==> src/rtl/call_stack_seq.sv <==
// call_stack_seq
//   Call/return sequencer beside the control unit. Owns the byte-wide stack
//   memory port: a CALL pushes the 16-bit return address (high byte first)
//   and hands the target back as the next PC. A RET pops two bytes (low
//   byte first) and hands them back as the next PC. The stack is
//   empty-descending: SP points at the next free byte.
//
//   Optional build macro: CALL_STACK_GUARD_EN
//     defined   - calls with fewer than 2 free bytes and returns with fewer
//                 than 2 stacked bytes are faulted. They skip the memory
//                 access and report o_fault in DONE.
//     undefined - no checks, SP wraps freely, o_fault is tied to 0.
//
//   Parameters
//     ADDR_W   - PC/SP/address width (byte packing assumes 16)
//     SP_INIT  - SP reset value
//     SP_LIMIT - lowest legal stack byte (guard build only)
//
//   Ports
//     i_clk, i_rst          clock, async active-high reset
//     i_call, i_ret         requests, sampled only in IDLE (call wins)
//     i_target, i_ret_pc    call target / return address, captured with i_call
//     o_busy, o_done        non-IDLE flag, one-cycle completion pulse
//     o_pc_load, o_pc       next-PC valid strobe and value
//     o_sp                  current stack pointer
//     o_mem_*, i_mem_*      byte memory port, req held until ack
//     o_fault               overflow/underflow pulse in DONE
//
//   state   | meaning
//   IDLE    | waiting for a call or return request
//   PUSH_HI | writing return-address high byte at SP
//   PUSH_LO | writing return-address low byte at SP
//   POP_LO  | reading low byte at SP+1
//   POP_HI  | reading high byte at SP+1
//   DONE    | completion pulse, back to IDLE next cycle
module call_stack_seq #(
    parameter int                 ADDR_W   = 16,
    parameter logic [ADDR_W-1:0]  SP_INIT  = 16'hFFFF,
    parameter logic [ADDR_W-1:0]  SP_LIMIT = 16'hFF00
) (
    input  logic              i_clk,
    input  logic              i_rst,
    input  logic              i_call,
    input  logic              i_ret,
    input  logic [ADDR_W-1:0] i_target,
    input  logic [ADDR_W-1:0] i_ret_pc,
    output logic              o_busy,
    output logic              o_done,
    output logic              o_pc_load,
    output logic [ADDR_W-1:0] o_pc,
    output logic [ADDR_W-1:0] o_sp,
    output logic              o_mem_req,
    output logic              o_mem_we,
    output logic [ADDR_W-1:0] o_mem_addr,
    output logic [7:0]        o_mem_wdata,
    input  logic              i_mem_ack,
    input  logic [7:0]        i_mem_rdata,
    output logic              o_fault
);

`ifdef CALL_STACK_GUARD_EN
    localparam logic GUARD_EN = 1'b1;
`else
    localparam logic GUARD_EN = 1'b0;
`endif

    typedef enum logic [2:0] {
        S_IDLE    = 3'd0,
        S_PUSH_HI = 3'd1,
        S_PUSH_LO = 3'd2,
        S_POP_LO  = 3'd3,
        S_POP_HI  = 3'd4,
        S_DONE    = 3'd5
    } state_t;

    state_t            state, state_nxt;
    logic [ADDR_W-1:0] sp;
    logic [ADDR_W-1:0] pc;
    logic [ADDR_W-1:0] target;
    logic [ADDR_W-1:0] ret_pc;
    logic [7:0]        lo_byte;
    logic              fault_q;
    logic              call_fault;
    logic              ret_fault;
    logic              is_push;
    logic              is_pop;

    // Constant-folds to 0 in the unguarded build.
    assign call_fault = GUARD_EN && (sp < SP_LIMIT + ADDR_W'(1));
    assign ret_fault  = GUARD_EN && (sp > SP_INIT - ADDR_W'(2));

    always_ff @(posedge i_clk or posedge i_rst) begin
        if (i_rst) begin
            state <= S_IDLE;
        end else begin
            state <= state_nxt;
        end
    end

    always_comb begin
        state_nxt = state;
        case (state)
            S_IDLE: begin
                if (i_call) begin
                    state_nxt = call_fault ? S_DONE : S_PUSH_HI;
                end else if (i_ret) begin
                    state_nxt = ret_fault ? S_DONE : S_POP_LO;
                end
            end
            S_PUSH_HI: if (i_mem_ack) state_nxt = S_PUSH_LO;
            S_PUSH_LO: if (i_mem_ack) state_nxt = S_DONE;
            S_POP_LO:  if (i_mem_ack) state_nxt = S_POP_HI;
            S_POP_HI:  if (i_mem_ack) state_nxt = S_DONE;
            S_DONE:    state_nxt = S_IDLE;
            default:   state_nxt = S_IDLE;
        endcase
    end

    always_ff @(posedge i_clk or posedge i_rst) begin
        if (i_rst) begin
            sp      <= SP_INIT;
            pc      <= '0;
            target  <= '0;
            ret_pc  <= '0;
            lo_byte <= '0;
            fault_q <= 1'b0;
        end else begin
            case (state)
                S_IDLE: begin
                    if (i_call) begin
                        target  <= i_target;
                        ret_pc  <= i_ret_pc;
                        fault_q <= call_fault;
                    end else if (i_ret) begin
                        fault_q <= ret_fault;
                    end
                end
                S_PUSH_HI: begin
                    if (i_mem_ack) sp <= sp - ADDR_W'(1);
                end
                S_PUSH_LO: begin
                    if (i_mem_ack) begin
                        sp <= sp - ADDR_W'(1);
                        pc <= target;
                    end
                end
                S_POP_LO: begin
                    if (i_mem_ack) begin
                        lo_byte <= i_mem_rdata;
                        sp      <= sp + ADDR_W'(1);
                    end
                end
                S_POP_HI: begin
                    if (i_mem_ack) begin
                        pc <= ADDR_W'({i_mem_rdata, lo_byte});
                        sp <= sp + ADDR_W'(1);
                    end
                end
                default: ;
            endcase
        end
    end

    // All outputs decode from registered state, so nothing in the memory
    // request can move while an access is pending.
    assign is_push = (state == S_PUSH_HI) || (state == S_PUSH_LO);
    assign is_pop  = (state == S_POP_LO)  || (state == S_POP_HI);

    assign o_busy      = (state != S_IDLE);
    assign o_done      = (state == S_DONE);
    assign o_pc_load   = (state == S_DONE) && !fault_q;
    assign o_pc        = pc;
    assign o_sp        = sp;
    assign o_mem_req   = is_push || is_pop;
    assign o_mem_we    = is_push;
    assign o_mem_addr  = is_push ? sp : (is_pop ? sp + ADDR_W'(1) : '0);
    assign o_mem_wdata = (state == S_PUSH_HI) ? ret_pc[15:8] :
                         (state == S_PUSH_LO) ? ret_pc[7:0]  : 8'h00;

`ifdef CALL_STACK_GUARD_EN
    assign o_fault = (state == S_DONE) && fault_q;
`else
    assign o_fault = 1'b0;
`endif

endmodule

==> config.mk <==
export PLATFORM = ihp-sg13g2
export DESIGN_NAME = call_stack_seq
export DESIGN_NICKNAME = d
export VERILOG_FILES = /design/src/rtl/call_stack_seq.sv
export SDC_FILE = /design/constraint.sdc
export NUM_CORES = 1
export LEC_CHECK = 0
export BUFFER_PORTS_ARGS = -buffer_cell sg13g2_buf_4
export CORE_ASPECT_RATIO = 0.7
export CORE_MARGIN = 20
export CORE_UTILIZATION = 55
export CTS_CLUSTER_DIAMETER = 60
export CTS_CLUSTER_SIZE = 6
export DETAILED_ROUTE_END_ITERATION = 10
export GPL_TIMING_DRIVEN = 0
export PLACE_DENSITY = 0.88
export SLEW_MARGIN = 15
export SYNTH_ARGS = -nofsm -noshare
export SYNTH_HDL_FRONTEND = slang
export SYNTH_SLANG_ARGS = --single-unit
==> constraint.sdc <==
create_clock -name i_clk -period 2.66 [get_ports i_clk]
set_clock_uncertainty 0.1 [all_clocks]
set_input_delay 0.532 -clock i_clk [delete_from_list [all_inputs] [get_ports i_clk]]
set_output_delay 0.532 -clock i_clk [all_outputs]
set_load 0.02 [all_outputs]
======== Word level (Yosys, flattened, before mapping) ========
Index checks and enable logic that the tools add are counted.
operators by class
  add/sub/neg operators ................... 2
  equality and inequality tests ........... 13
  mux-type cells .......................... 18
  reductions and logical operators ........ 19
operators by type and width
  cell                                                                      number
  16-bit 2-to-1 mux                                                         6
  16-bit one-hot mux with 2 select lines                                    2
  16-bit by 1-bit adder with 16-bit output (second input constant)          1
  8-bit 2-to-1 mux                                                          2
  16-bit by 1-bit subtractor with 16-bit output (second input constant)     1
  3-bit 2-to-1 mux                                                          5
  3-bit one-hot mux with 4 select lines                                     1
  2-bit inequality test (second input constant)                             4
  3-bit by 2-bit == test with 1-bit output (second input constant)          2
  3-bit == test (second input constant)                                     2
  2-bit by 1-bit inequality test with 1-bit output (second input constant)  3
  2-bit AND reduction                                                       3
  3-bit AND reduction                                                       2
  2-bit nonzero test                                                        3
  2-bit OR reduction                                                        3
  4-bit AND reduction                                                       1
  3-bit by 1-bit == test with 1-bit output (second input constant)          1
  3-bit logical NOT                                                         1
  1-bit logical OR                                                          3
  3-bit inequality test (second input constant)                             1
  3-bit nonzero test                                                        1
  1-bit 2-to-1 mux                                                          2
  1-bit logical AND                                                         1
  1-bit logical NOT                                                         1
word-level totals
  flip-flop bits (word level) ............. 76
  bits of input ports ..................... 45
  output and inout port bits .............. 62
  word-level logic and storage cells ...... 59

======== Longest topological paths before layout ========
Gate-level depths: netlist of the first run.
  word-level depth ........................ 4
  mapped depth ............................ 8
  mapped depth without buffers ............ 6

======== Worst setup path after synthesis of the first run ========
OpenSTA, ideal clock, no wires.
  path kind ............................... flip-flop to output port
  start point ............................. reg sp[0] (netlist: o_sp[0])
  end point ............................... out o_mem_addr[15]
  data arrival time ....................... 1.226 ns
  required time ........................... 2.028 ns
  path slack .............................. 0.802 ns
  stages on the path, launching flop included .. 9
  buffers on the path ..................... 3
  path through ............................ dfrbpq_1 buf_16 or3_2 buf_4 nor4_1 buf_2 nand3_1 xnor2_1 o21ai_1
between the ends
  longest elaborated chain between the ends .. 3
RTL lines
  item                                      RTL line  text
  from (decl)                               77        logic [ADDR_W-1:0] sp;
  from (signal assigned)                    139       if (i_mem_ack) sp <= sp - ADDR_W'(1);
  from (signal assigned)                    143       sp <= sp - ADDR_W'(1);
  from (signal assigned)                    150       sp <= sp + ADDR_W'(1);
  16-bit by 1-bit adder with 16-bit output  176       assign o_mem_addr = is_push ? sp : (is_pop ? sp + ADDR_W'(1) : '0);
  16-bit 2-to-1 mux (2 in a row)            176
  to (decl)                                 54        output logic [ADDR_W-1:0] o_mem_addr,
Every way passes these cells.

======== Worst setup path in the final report of the first run ========
  start point ............................. reg state[0]
  end point ............................... out o_mem_addr[7]
between the ends
  longest elaborated chain between the ends .. 4
  elaborated cells on any way between the ends .. 8
  classes of those cells .................. eq/ne (4); mux (2); reduce/logical (2)
RTL lines
  item                                                                       RTL line  text
  from (decl)                                                                76        state_t state, state_nxt;
  from (signal assigned)                                                     96        state <= state_nxt;
  3-bit by 2-bit == test with 1-bit output or 3-bit == test (tied branches)  167       assign is_pop = (state == S_POP_LO) || (state == S_POP_HI);
  1-bit logical OR                                                           167
  16-bit 2-to-1 mux                                                          176
  16-bit 2-to-1 mux (*)                                                      176
Every way passes the cells marked *; elsewhere a longest branch is shown, timed or not.

==> impl_metrics.toml, run 1 <==
[critical_path]
endpoint_kind = "output pin"
start_kind = "flop"
critPathMaxStageDelay_ps = 170
crit_type = "reg2out"
path_buf_inv = 8
cp.required_ps = 2030
crit_family = "buffers and inverters"
crit_slowest_cell = "dfrbpq_1"
worstPathCellList = "buf_4 -> buf_2 -> buf_1 -> nand3b_1 -> o21ai_1 -> buf_4 -> buf_2 -> buf_1 -> buf_4 -> nand4_1 -> o21ai_1 -> buf_4"
cp_common_cell = "buf_4"
worstPathMaxFanout = 8
critPathArrivalTime_ps = 1930

[sta]
fin_crit_ps = 2566
rsz0062_at_grt = "no"
relSlewSlack = 0.8707
finalSetupViolCount = 0
fanout_violations = 1
slew_viol_final = 0
finalSetupTns_ps = 0
period_share = 0.9645
hold_viol = 0
worst_pin_slew_ps = 324.2
fin_ws_ps = 94.42
fmax_mhz = 389.8

[job]
drv_cap = 0

[floorplan]
die_w_um = 178.2
initial_core_util = 0.5887
die_y_um = 136.8
pin_count = 107
rows = 24
core_um2 = 12500
well_tap_count = 0
die_area_um2 = 24380

[power]
powerDensity_nw_per_um2 = 565.8
cellLeakagePower_nw = 263.9
ir_worst_vdd_mv = 6.199

[cts]
numCtsBuffers = 17
cts_tree = "built"
cts.htree.levels = 4
cts-root-buf = "buf_4"
clk_latency_ps = 330
cts_buffer_depth = 2
cts.sinks = 75
cts_hold_buf = 0
clk_pin_slew_ps = 30

[synth]
synth_mux_area_frac = 0.1825
ys_ff_latch = 75
synth-compound-area-share = 0.07368
synth_comb_area_leader = "multiplexers"
syn_area_um2 = 7357
yosysSeqAreaShare = 0.4994
yosys_warnings = 1
postSynthCellCount = 387
synth_ff_type = "dfrbpq_1"
synth.avg_cell_area_um2 = 19.01
ys_types = 30
syn-num-nets = 432
synth_xor_area_frac = 0.03946
synthSimpleGateAreaFrac = 0.1275

[routing]
via_per_inst = 6.036
firstDrtPassIters = 4
ant_nets = 0
drtIter0Drc = 194
wl_per_cell_um = 29.07
wl_um = 15930
vias = 3308
drc_errors = 0

[finish]
fin_nets = 590
diodes = 0
area_growth_pct = 30.09
drive_gt1_frac = 0.2755

[global_routing]
grt_max_degree = 17
overflow = 0
antenna_found_initial = 0
grt_pass1_wl_um = 23910
grt_pass1_vias = 3480
grt_usage = 0.08825

[place]
hpwl_um = 12710
port_buffers = 104
finalWeightedCongestion = 0.5840
place_ws_ps = 222.4

[status]
violations = "fanout limit"
status = "finished with violations"

[worst_hold_path]
worstHoldPathType = "reg2reg"
[worst paths after layout]
kind	start	end	slack, ps	cells past startpoint
worst max-delay path	state[0]	o_mem_addr[7]	90	12
worst min-delay path	lo_byte[4]	lo_byte[4]	220	1
worst max register to register	state[1]	o_pc[10]	850	9
worst min register to register	lo_byte[4]	lo_byte[4]	220	1
max in group asynchronous	i_rst	o_pc[7]	1330	6
min in group asynchronous	i_rst	state[1]	440	3
[logic make-up (layout without fill, tap and decap cells)]
kind of cell	Yosys count	in the layout
buf+inv	59	220
simple gates	101	101
flops	75	75
xor+xnor	20	20
compound gates	57	57
mux	74	74
other cells	1	1
[power by group]
group          internal (mW)  switching (mW)
combinational           1.17            1.09
clock                  0.458           0.298
sequential              2.21           0.189
total                   3.84            1.58
[final cells by class]
type                       count  area [um^2]
clock buffer                  17        391.9
buffer                        37        442.7
inverter                      22        119.8
clock inverter                 5        27.22
fill                         522         2927
timing repair buffer         139         1784
multi-input combinational    252         3124
sequential                    75         3674
tie                            1        7.258
[through the flow]
step / power (mW) / instance area (um^2) / utilization / hold WS, ps / std cells
final: 5.415 / 9571 / 0.7658 / 216.5 / 548
after detailed placement: 4.655 / 9114 / 0.7292 / 211.5 / 525
after CTS: 5.426 / 9549 / 0.7641 / 220.8 / 547
after floorplan: 3.764 / 7357 / - / 198.7 / 387
after global routing: 5.660 / 9571 / 0.7658 / 227.1 / 548
after global placement: 4.519 / 8867 / 0.7095 / 208.5 / 491
[synthesized netlist by cell type (4+ instances only)]
| library cell | number | area share |
|---|---|---|
| dfrbpq_1 | 75 | 0.50 |
| nand2_1 | 14 | 0.014 |
| nand4_1 | 9 | 0.013 |
| inv_1 | 22 | 0.016 |
| mux2_1 | 74 | 0.18 |
| buf_4 | 12 | 0.024 |
| buf_2 | 6 | 0.0074 |
| buf_1 | 17 | 0.017 |
| nor3_1 | 8 | 0.0099 |
| o21ai_1 | 22 | 0.027 |
| nor2_1 | 24 | 0.024 |
| or2_1 | 4 | 0.0049 |
| xnor2_1 | 20 | 0.039 |
| a21oi_1 | 23 | 0.028 |
| a22oi_1 | 11 | 0.016 |
| and2_1 | 6 | 0.0074 |
| nand3_1 | 19 | 0.023 |
[layout by cell type (no fill, tap or decap)]
cell      instances
nand2_1          14
o21ai_1          22
nor2b_1           3
a221oi_1          1
nor2_1           24
nor4_2            3
dfrbpq_1         75
or3_2             1
buf_16            2
xnor2_1          20
nor3_2            1
buf_8            16
and3_1            2
mux2_1           74
a21oi_1          23
and4_1            1
inv_1            27
buf_1            47
nand3b_1          1
or3_1             3
or2_1             4
nor3_1            8
buf_4           119
nor4_1            1
buf_2             9
a22oi_1          11
or4_1             1
nand4_1           9
and2_1            6
tielo             1
nand3_1          19
[what timing repair did]
| item | 4_1_cts | 5_1_grt |
|---|---|---|
| setup buffers | 0 | 1 |
| cloned | 0 | 0 |
| endpoints found under the setup margin | 4 | 8 |
| resized for setup | 4 | 4 |
| pin swaps | 0 | 1 |
[layer usage]
layer,up-vias,wire length [um],global-route usage
Metal4,0,345,0
Metal1,1711,-,-
Metal3,80,7732,0.1534
Metal2,1517,7853,0.2059
Metal5,-,0,0
[registers in the layout (all words and copies together) (netlist names)]
signal / count
target: 16
o_pc: 16
o_sp: 16
lo_byte: 8
state: 3
ret_pc: 16
(Power assumes the default switching activity.)
==> run 2, diff against run 1 <==
--- a/config.mk
+++ b/config.mk
@@ -13,6 +13,7 @@
 export CTS_CLUSTER_SIZE = 6
 export DETAILED_ROUTE_END_ITERATION = 10
 export GPL_TIMING_DRIVEN = 0
+export MAX_ROUTING_LAYER = Metal4
 export PLACE_DENSITY = 0.88
 export SLEW_MARGIN = 15
 export SYNTH_ARGS = -nofsm -noshare
==> impl_metrics.toml, run 2 (same netlist as run 1, synthesis figures left out) <==
[status]
status = "finished with violations"
violations = "fanout limit"

[sta]
rsz0062_at_grt = "no"
slew_viol_final = 0
fanout_violations = 1
finalSetupViolCount = 0
fmax_mhz = 392.1
period_share = 0.9587
fin_crit_ps = 2550
worst_pin_slew_ps = 325.3
hold_viol = 0
fin_ws_ps = 109.9
holdWs_ps = 217.0
finalSetupTns_ps = 0
relSlewSlack = 0.8702

[place]
place_ws_ps = 222.4
finalWeightedCongestion = 0.7312
port_buffers = 104
hpwl_um = 12710

[worst_hold_path]
worstHoldPathType = "reg2reg"
hold-path-cell-count = 1

[floorplan]
die_y_um = 136.8
rows = 24
pin_count = 107
core_um2 = 12500
die_area_um2 = 24380
die_w_um = 178.2
initial_core_util = 0.5887
well_tap_count = 0

[finish]
final_common_cell = "buf_4"
fill_cells = 522
area_growth_pct = 30.09
fin_nets = 590
final_cell_mix = "buf_4, dfrbpq_1, mux2_1"
diodes = 0
final_core_util = 0.7658
drive_gt1_frac = 0.2755

[routing]
wl_metal2_um = 7767
drtIter0Drc = 197
firstDrtPassIters = 4
wl_metal3_um = 7753
wl_per_cell_um = 29.05
drc_errors = 0
metal4_length_um = 396
vias = 3286
via_per_inst = 5.996
wl_um = 15920
ant_nets = 0

[critical_path]
crit_slowest_cell = "dfrbpq_1"
crit_type = "reg2out"
critPathMaxStageDelay_ps = 170
endpoint_kind = "output pin"
start_kind = "flop"
crit_family = "buffers and inverters"
path_buf_inv = 8
worstPathMaxFanout = 8
cp_common_cell = "buf_4"
critPathArrivalTime_ps = 1920
cp.depth = 12
cp.required_ps = 2030
worstPathCellList = "buf_4 -> buf_2 -> buf_1 -> nand3b_1 -> o21ai_1 -> buf_4 -> buf_2 -> buf_1 -> buf_4 -> nand4_1 -> o21ai_1 -> buf_4"
rr_worst_depth = 9

[global_routing]
grt_pass1_vias = 3504
grt_max_degree = 17
grt_usage = 0.1234
antenna_found_initial = 0
overflow = 0
grt_pass1_wl_um = 24000

[cts]
cts_hold_buf = 0
cts.sinks = 75
cts_tree = "built"
clk_latency_ps = 330
cts-root-buf = "buf_4"
numCtsBuffers = 17
cts_buffer_depth = 2
clk_pin_slew_ps = 30
cts.htree.levels = 4

[power]
powerDensity_nw_per_um2 = 565.3
ir_worst_vdd_mv = 6.121
cellLeakagePower_nw = 263.9

[job]
drv_cap = 0
run 2: final cells by class:
class                      count  area (um^2)  area share
multi-input combinational    252         3124      0.3264
inverter                      22        119.8     0.01251
clock inverter                 5        27.22    0.002844
tie                            1        7.258   0.0007583
buffer                        37        442.7     0.04626
clock buffer                  17        391.9     0.04095
sequential                    75         3674      0.3839
timing repair buffer         139         1784      0.1864
run 2: final timing paths:
kind                            start             to  slack, ps
setup / recovery             state[0]  o_mem_addr[7]        110
hold / removal             lo_byte[4]     lo_byte[4]        220
setup reg to reg             state[1]       o_pc[10]        840
hold reg to reg            lo_byte[4]     lo_byte[4]        220
max in group asynchronous       i_rst        o_sp[1]       1320
min in group asynchronous       i_rst       state[1]        450
run 2: power by group:
part	internal (mW)	switching [mW]	total (mW)
registers	2.21	0.191	2.40
logic	1.17	1.08	2.25
clock network	0.458	0.298	0.756
total	3.84	1.57	5.41
run 2: routing by layer:
layer,global-route usage,share of wire,vias to the layer above
Metal5,-,0,-
Metal2,0.2070,0.49,1482
Metal4,0,0.025,0
Metal3,0.1531,0.49,87
Metal1,-,-,1717
run 2: worst reg2reg max path: cells and delay by family (launching register included):
kind / cells / stage delay (ps)
mux: 2 / 360
buf+inv: 5 / 890
flops: 1 / 210
simple gates: 2 / 140
run 2: stage by stage:
step / power, mW / cell area, um^2 / std cells
6_report: 5.411 / 9571 / 548
5_1_grt: 5.660 / 9571 / 548
4_1_cts: 5.426 / 9549 / 547
3_5_place_dp: 4.655 / 9114 / 525
3_3_place_gp: 4.519 / 8867 / 491
2_1_floorplan: 3.764 / 7357 / 387
run 2: repair_timing:
action                                  CTS  global route
setup buffers                             0             1
resized for setup                         4             4
pin swaps                                 0             1
endpoints found under the setup margin    4             8
==> run 3, diff against run 2 <==
--- a/config.mk
+++ b/config.mk
@@ -14,7 +14,7 @@
 export DETAILED_ROUTE_END_ITERATION = 10
 export GPL_TIMING_DRIVEN = 0
 export MAX_ROUTING_LAYER = Metal4
-export PLACE_DENSITY = 0.88
+export PLACE_DENSITY_LB_ADDON = 0.15
 export SLEW_MARGIN = 15
 export SYNTH_ARGS = -nofsm -noshare
 export SYNTH_HDL_FRONTEND = slang
==> impl_metrics.toml, run 3 (same netlist as run 1, synthesis figures left out) <==
[critical_path]
worstPathMaxFanout = 8
critPathMaxStageDelay_ps = 200
critPathArrivalTime_ps = 1920
path_buf_inv = 7
crit_type = "reg2out"
worstPathCellList = "buf_16 -> buf_4 -> or3_2 -> buf_4 -> buf_4 -> nor4_2 -> buf_2 -> buf_8 -> nand3_1 -> xnor2_1 -> o21ai_1 -> buf_4"
start_kind = "flop"
endpoint_kind = "output pin"
cp_common_cell = "buf_4"
crit_slowest_cell = "dfrbpq_2"
crit_family = "buffers and inverters"
cp.required_ps = 2030

[routing]
via_per_inst = 6.027
drc_errors = 0
wl_metal2_um = 8205
metal4_length_um = 292
firstDrtPassIters = 4
wl_metal3_um = 7886
vias = 3309
ant_nets = 0
drtIter0Drc = 176
wl_um = 16380
wl_per_cell_um = 29.84

[status]
status = "finished with violations"
violations = "fanout limit"

[global_routing]
grt_max_degree = 17
grt_util_metal3 = 0.1600
antenna_found_initial = 0
overflow = 0
grt_pass1_vias = 3581
grt-busiest-layer = "Metal2"
grt_usage = 0.1286
grtUsagemetal2 = 0.2144
grt_pass1_wl_um = 24790
grtUsagemetal4 = 0.0009630

[floorplan]
die_area_um2 = 24380
core_um2 = 12500
well_tap_count = 0
pin_count = 107
initial_core_util = 0.5887
rows = 24
die_y_um = 136.8
die_w_um = 178.2

[place]
dp_cells = 525
finalWeightedCongestion = 0.6821
port_buffers = 104
post_dp_cell_area_um2 = 9114
hpwl_um = 12880

[power]
p_total_mw = 5.441
p_seq_frac = 0.440
powerDensity_nw_per_um2 = 566.5
pwr-share-clk = 0.140
power.internal_mw = 3.851
ir_worst_vdd_mv = 8.370
power.switching_mw = 1.589
pwr-share-comb = 0.419
p_sw_frac = 0.2921
cellLeakagePower_nw = 264.5

[finish]
fin_cells = 549
final_common_cell = "buf_4"
final_cell_mix = "buf_4, mux2_1, dfrbpq_1"
area_growth_pct = 30.53
fin_nets = 591
final_area_um2 = 9604
diodes = 0
fill_cells = 528
drive_gt1_frac = 0.2805

[sta]
slew_viol_final = 0
period_share = 0.9575
fanout_violations = 1
finalSetupTns_ps = 0
holdWs_ps = 217.8
relSlewSlack = 0.8670
finalSetupViolCount = 0
worst_pin_slew_ps = 333.5
fmax_mhz = 392.6
fin_crit_ps = 2547
rsz0062_at_grt = "no"
hold_viol = 0

[cts]
cts.htree.levels = 4
cts_tree = "built"
cts-root-buf = "buf_4"
cts.sinks = 75
numCtsBuffers = 17
clk_pin_slew_ps = 30
clk_latency_ps = 340
cts_buffer_depth = 2

[worst_hold_path]
worstHoldPathType = "reg2reg"

[job]
drv_cap = 0
run 3: path summary, 6_finish.rpt:
check                      slack (ps)              to       start  cells past startpoint
setup / recovery                  110  o_mem_addr[15]     o_sp[0]                     12
hold / removal                    220      lo_byte[3]  lo_byte[3]                      1
setup reg to reg                  850        o_pc[10]    state[1]                      9
hold reg to reg                   220      lo_byte[3]  lo_byte[3]                      1
max in group asynchronous        1420        o_sp[12]       i_rst                      5
min in group asynchronous         650      target[13]       i_rst                      4
run 3: worst reg2reg max path: stages (launching register included):
cell      delay (ps)
dfrbpq_1         200
buf_2            100
buf_1            160
nor2_1           100
nand2_1           50
buf_1            230
buf_2            170
buf_1            240
mux2_1           220
mux2_1           120
run 3: timing repair:
action                     4_1_cts  5_1_grt
hold buffers                     0        0
setup buffers                    0        2
gates resized for setup          6        8
gates cloned                     0        0
pin swaps                        0        4
setup endpoints to repair        5        9
run 3: per-stage QoR:
step | setup slack [ps] | util
2_1_floorplan | 515.7 | -
3_3_place_gp | -17.58 | 0.7095
4_1_cts | 19.17 | 0.7647
5_1_grt | 15.55 | 0.7684
6_report | 113.0 | 0.7684
3_5_place_dp | 219.9 | 0.7292
run 3: final cells by class:
cell class	instances	area, um^2	area share
Multi-Input combinational cell	252	3124	0.3253
Clock buffer	17	391.9	0.04081
Inverter	22	119.8	0.01247
Tie cell	1	7.258	0.0007557
Clock inverter	5	27.22	0.002834
Timing Repair Buffer	140	1814	0.1889
Buffer	37	442.7	0.04610
Sequential cell	75	3676	0.3828
run 3: per-layer routing:
metal   up-vias  share of wire
Metal3       59           0.48
Metal2     1530           0.50
Metal1     1720              -
Metal5        -              0
Metal4        0          0.018
run 3: power by group through the flow:
| stage | clock network [mW] | logic, mW | registers (mW) |
|---|---|---|---|
| after global routing | 0.816 | 2.44 | 2.44 |
| after global placement | 0 | 2.13 | 2.40 |
| after CTS | 0.771 | 2.27 | 2.40 |
| after floorplan | 0 | 1.34 | 2.42 |
| final | 0.763 | 2.28 | 2.40 |
| after detailed placement | 0 | 2.25 | 2.41 |
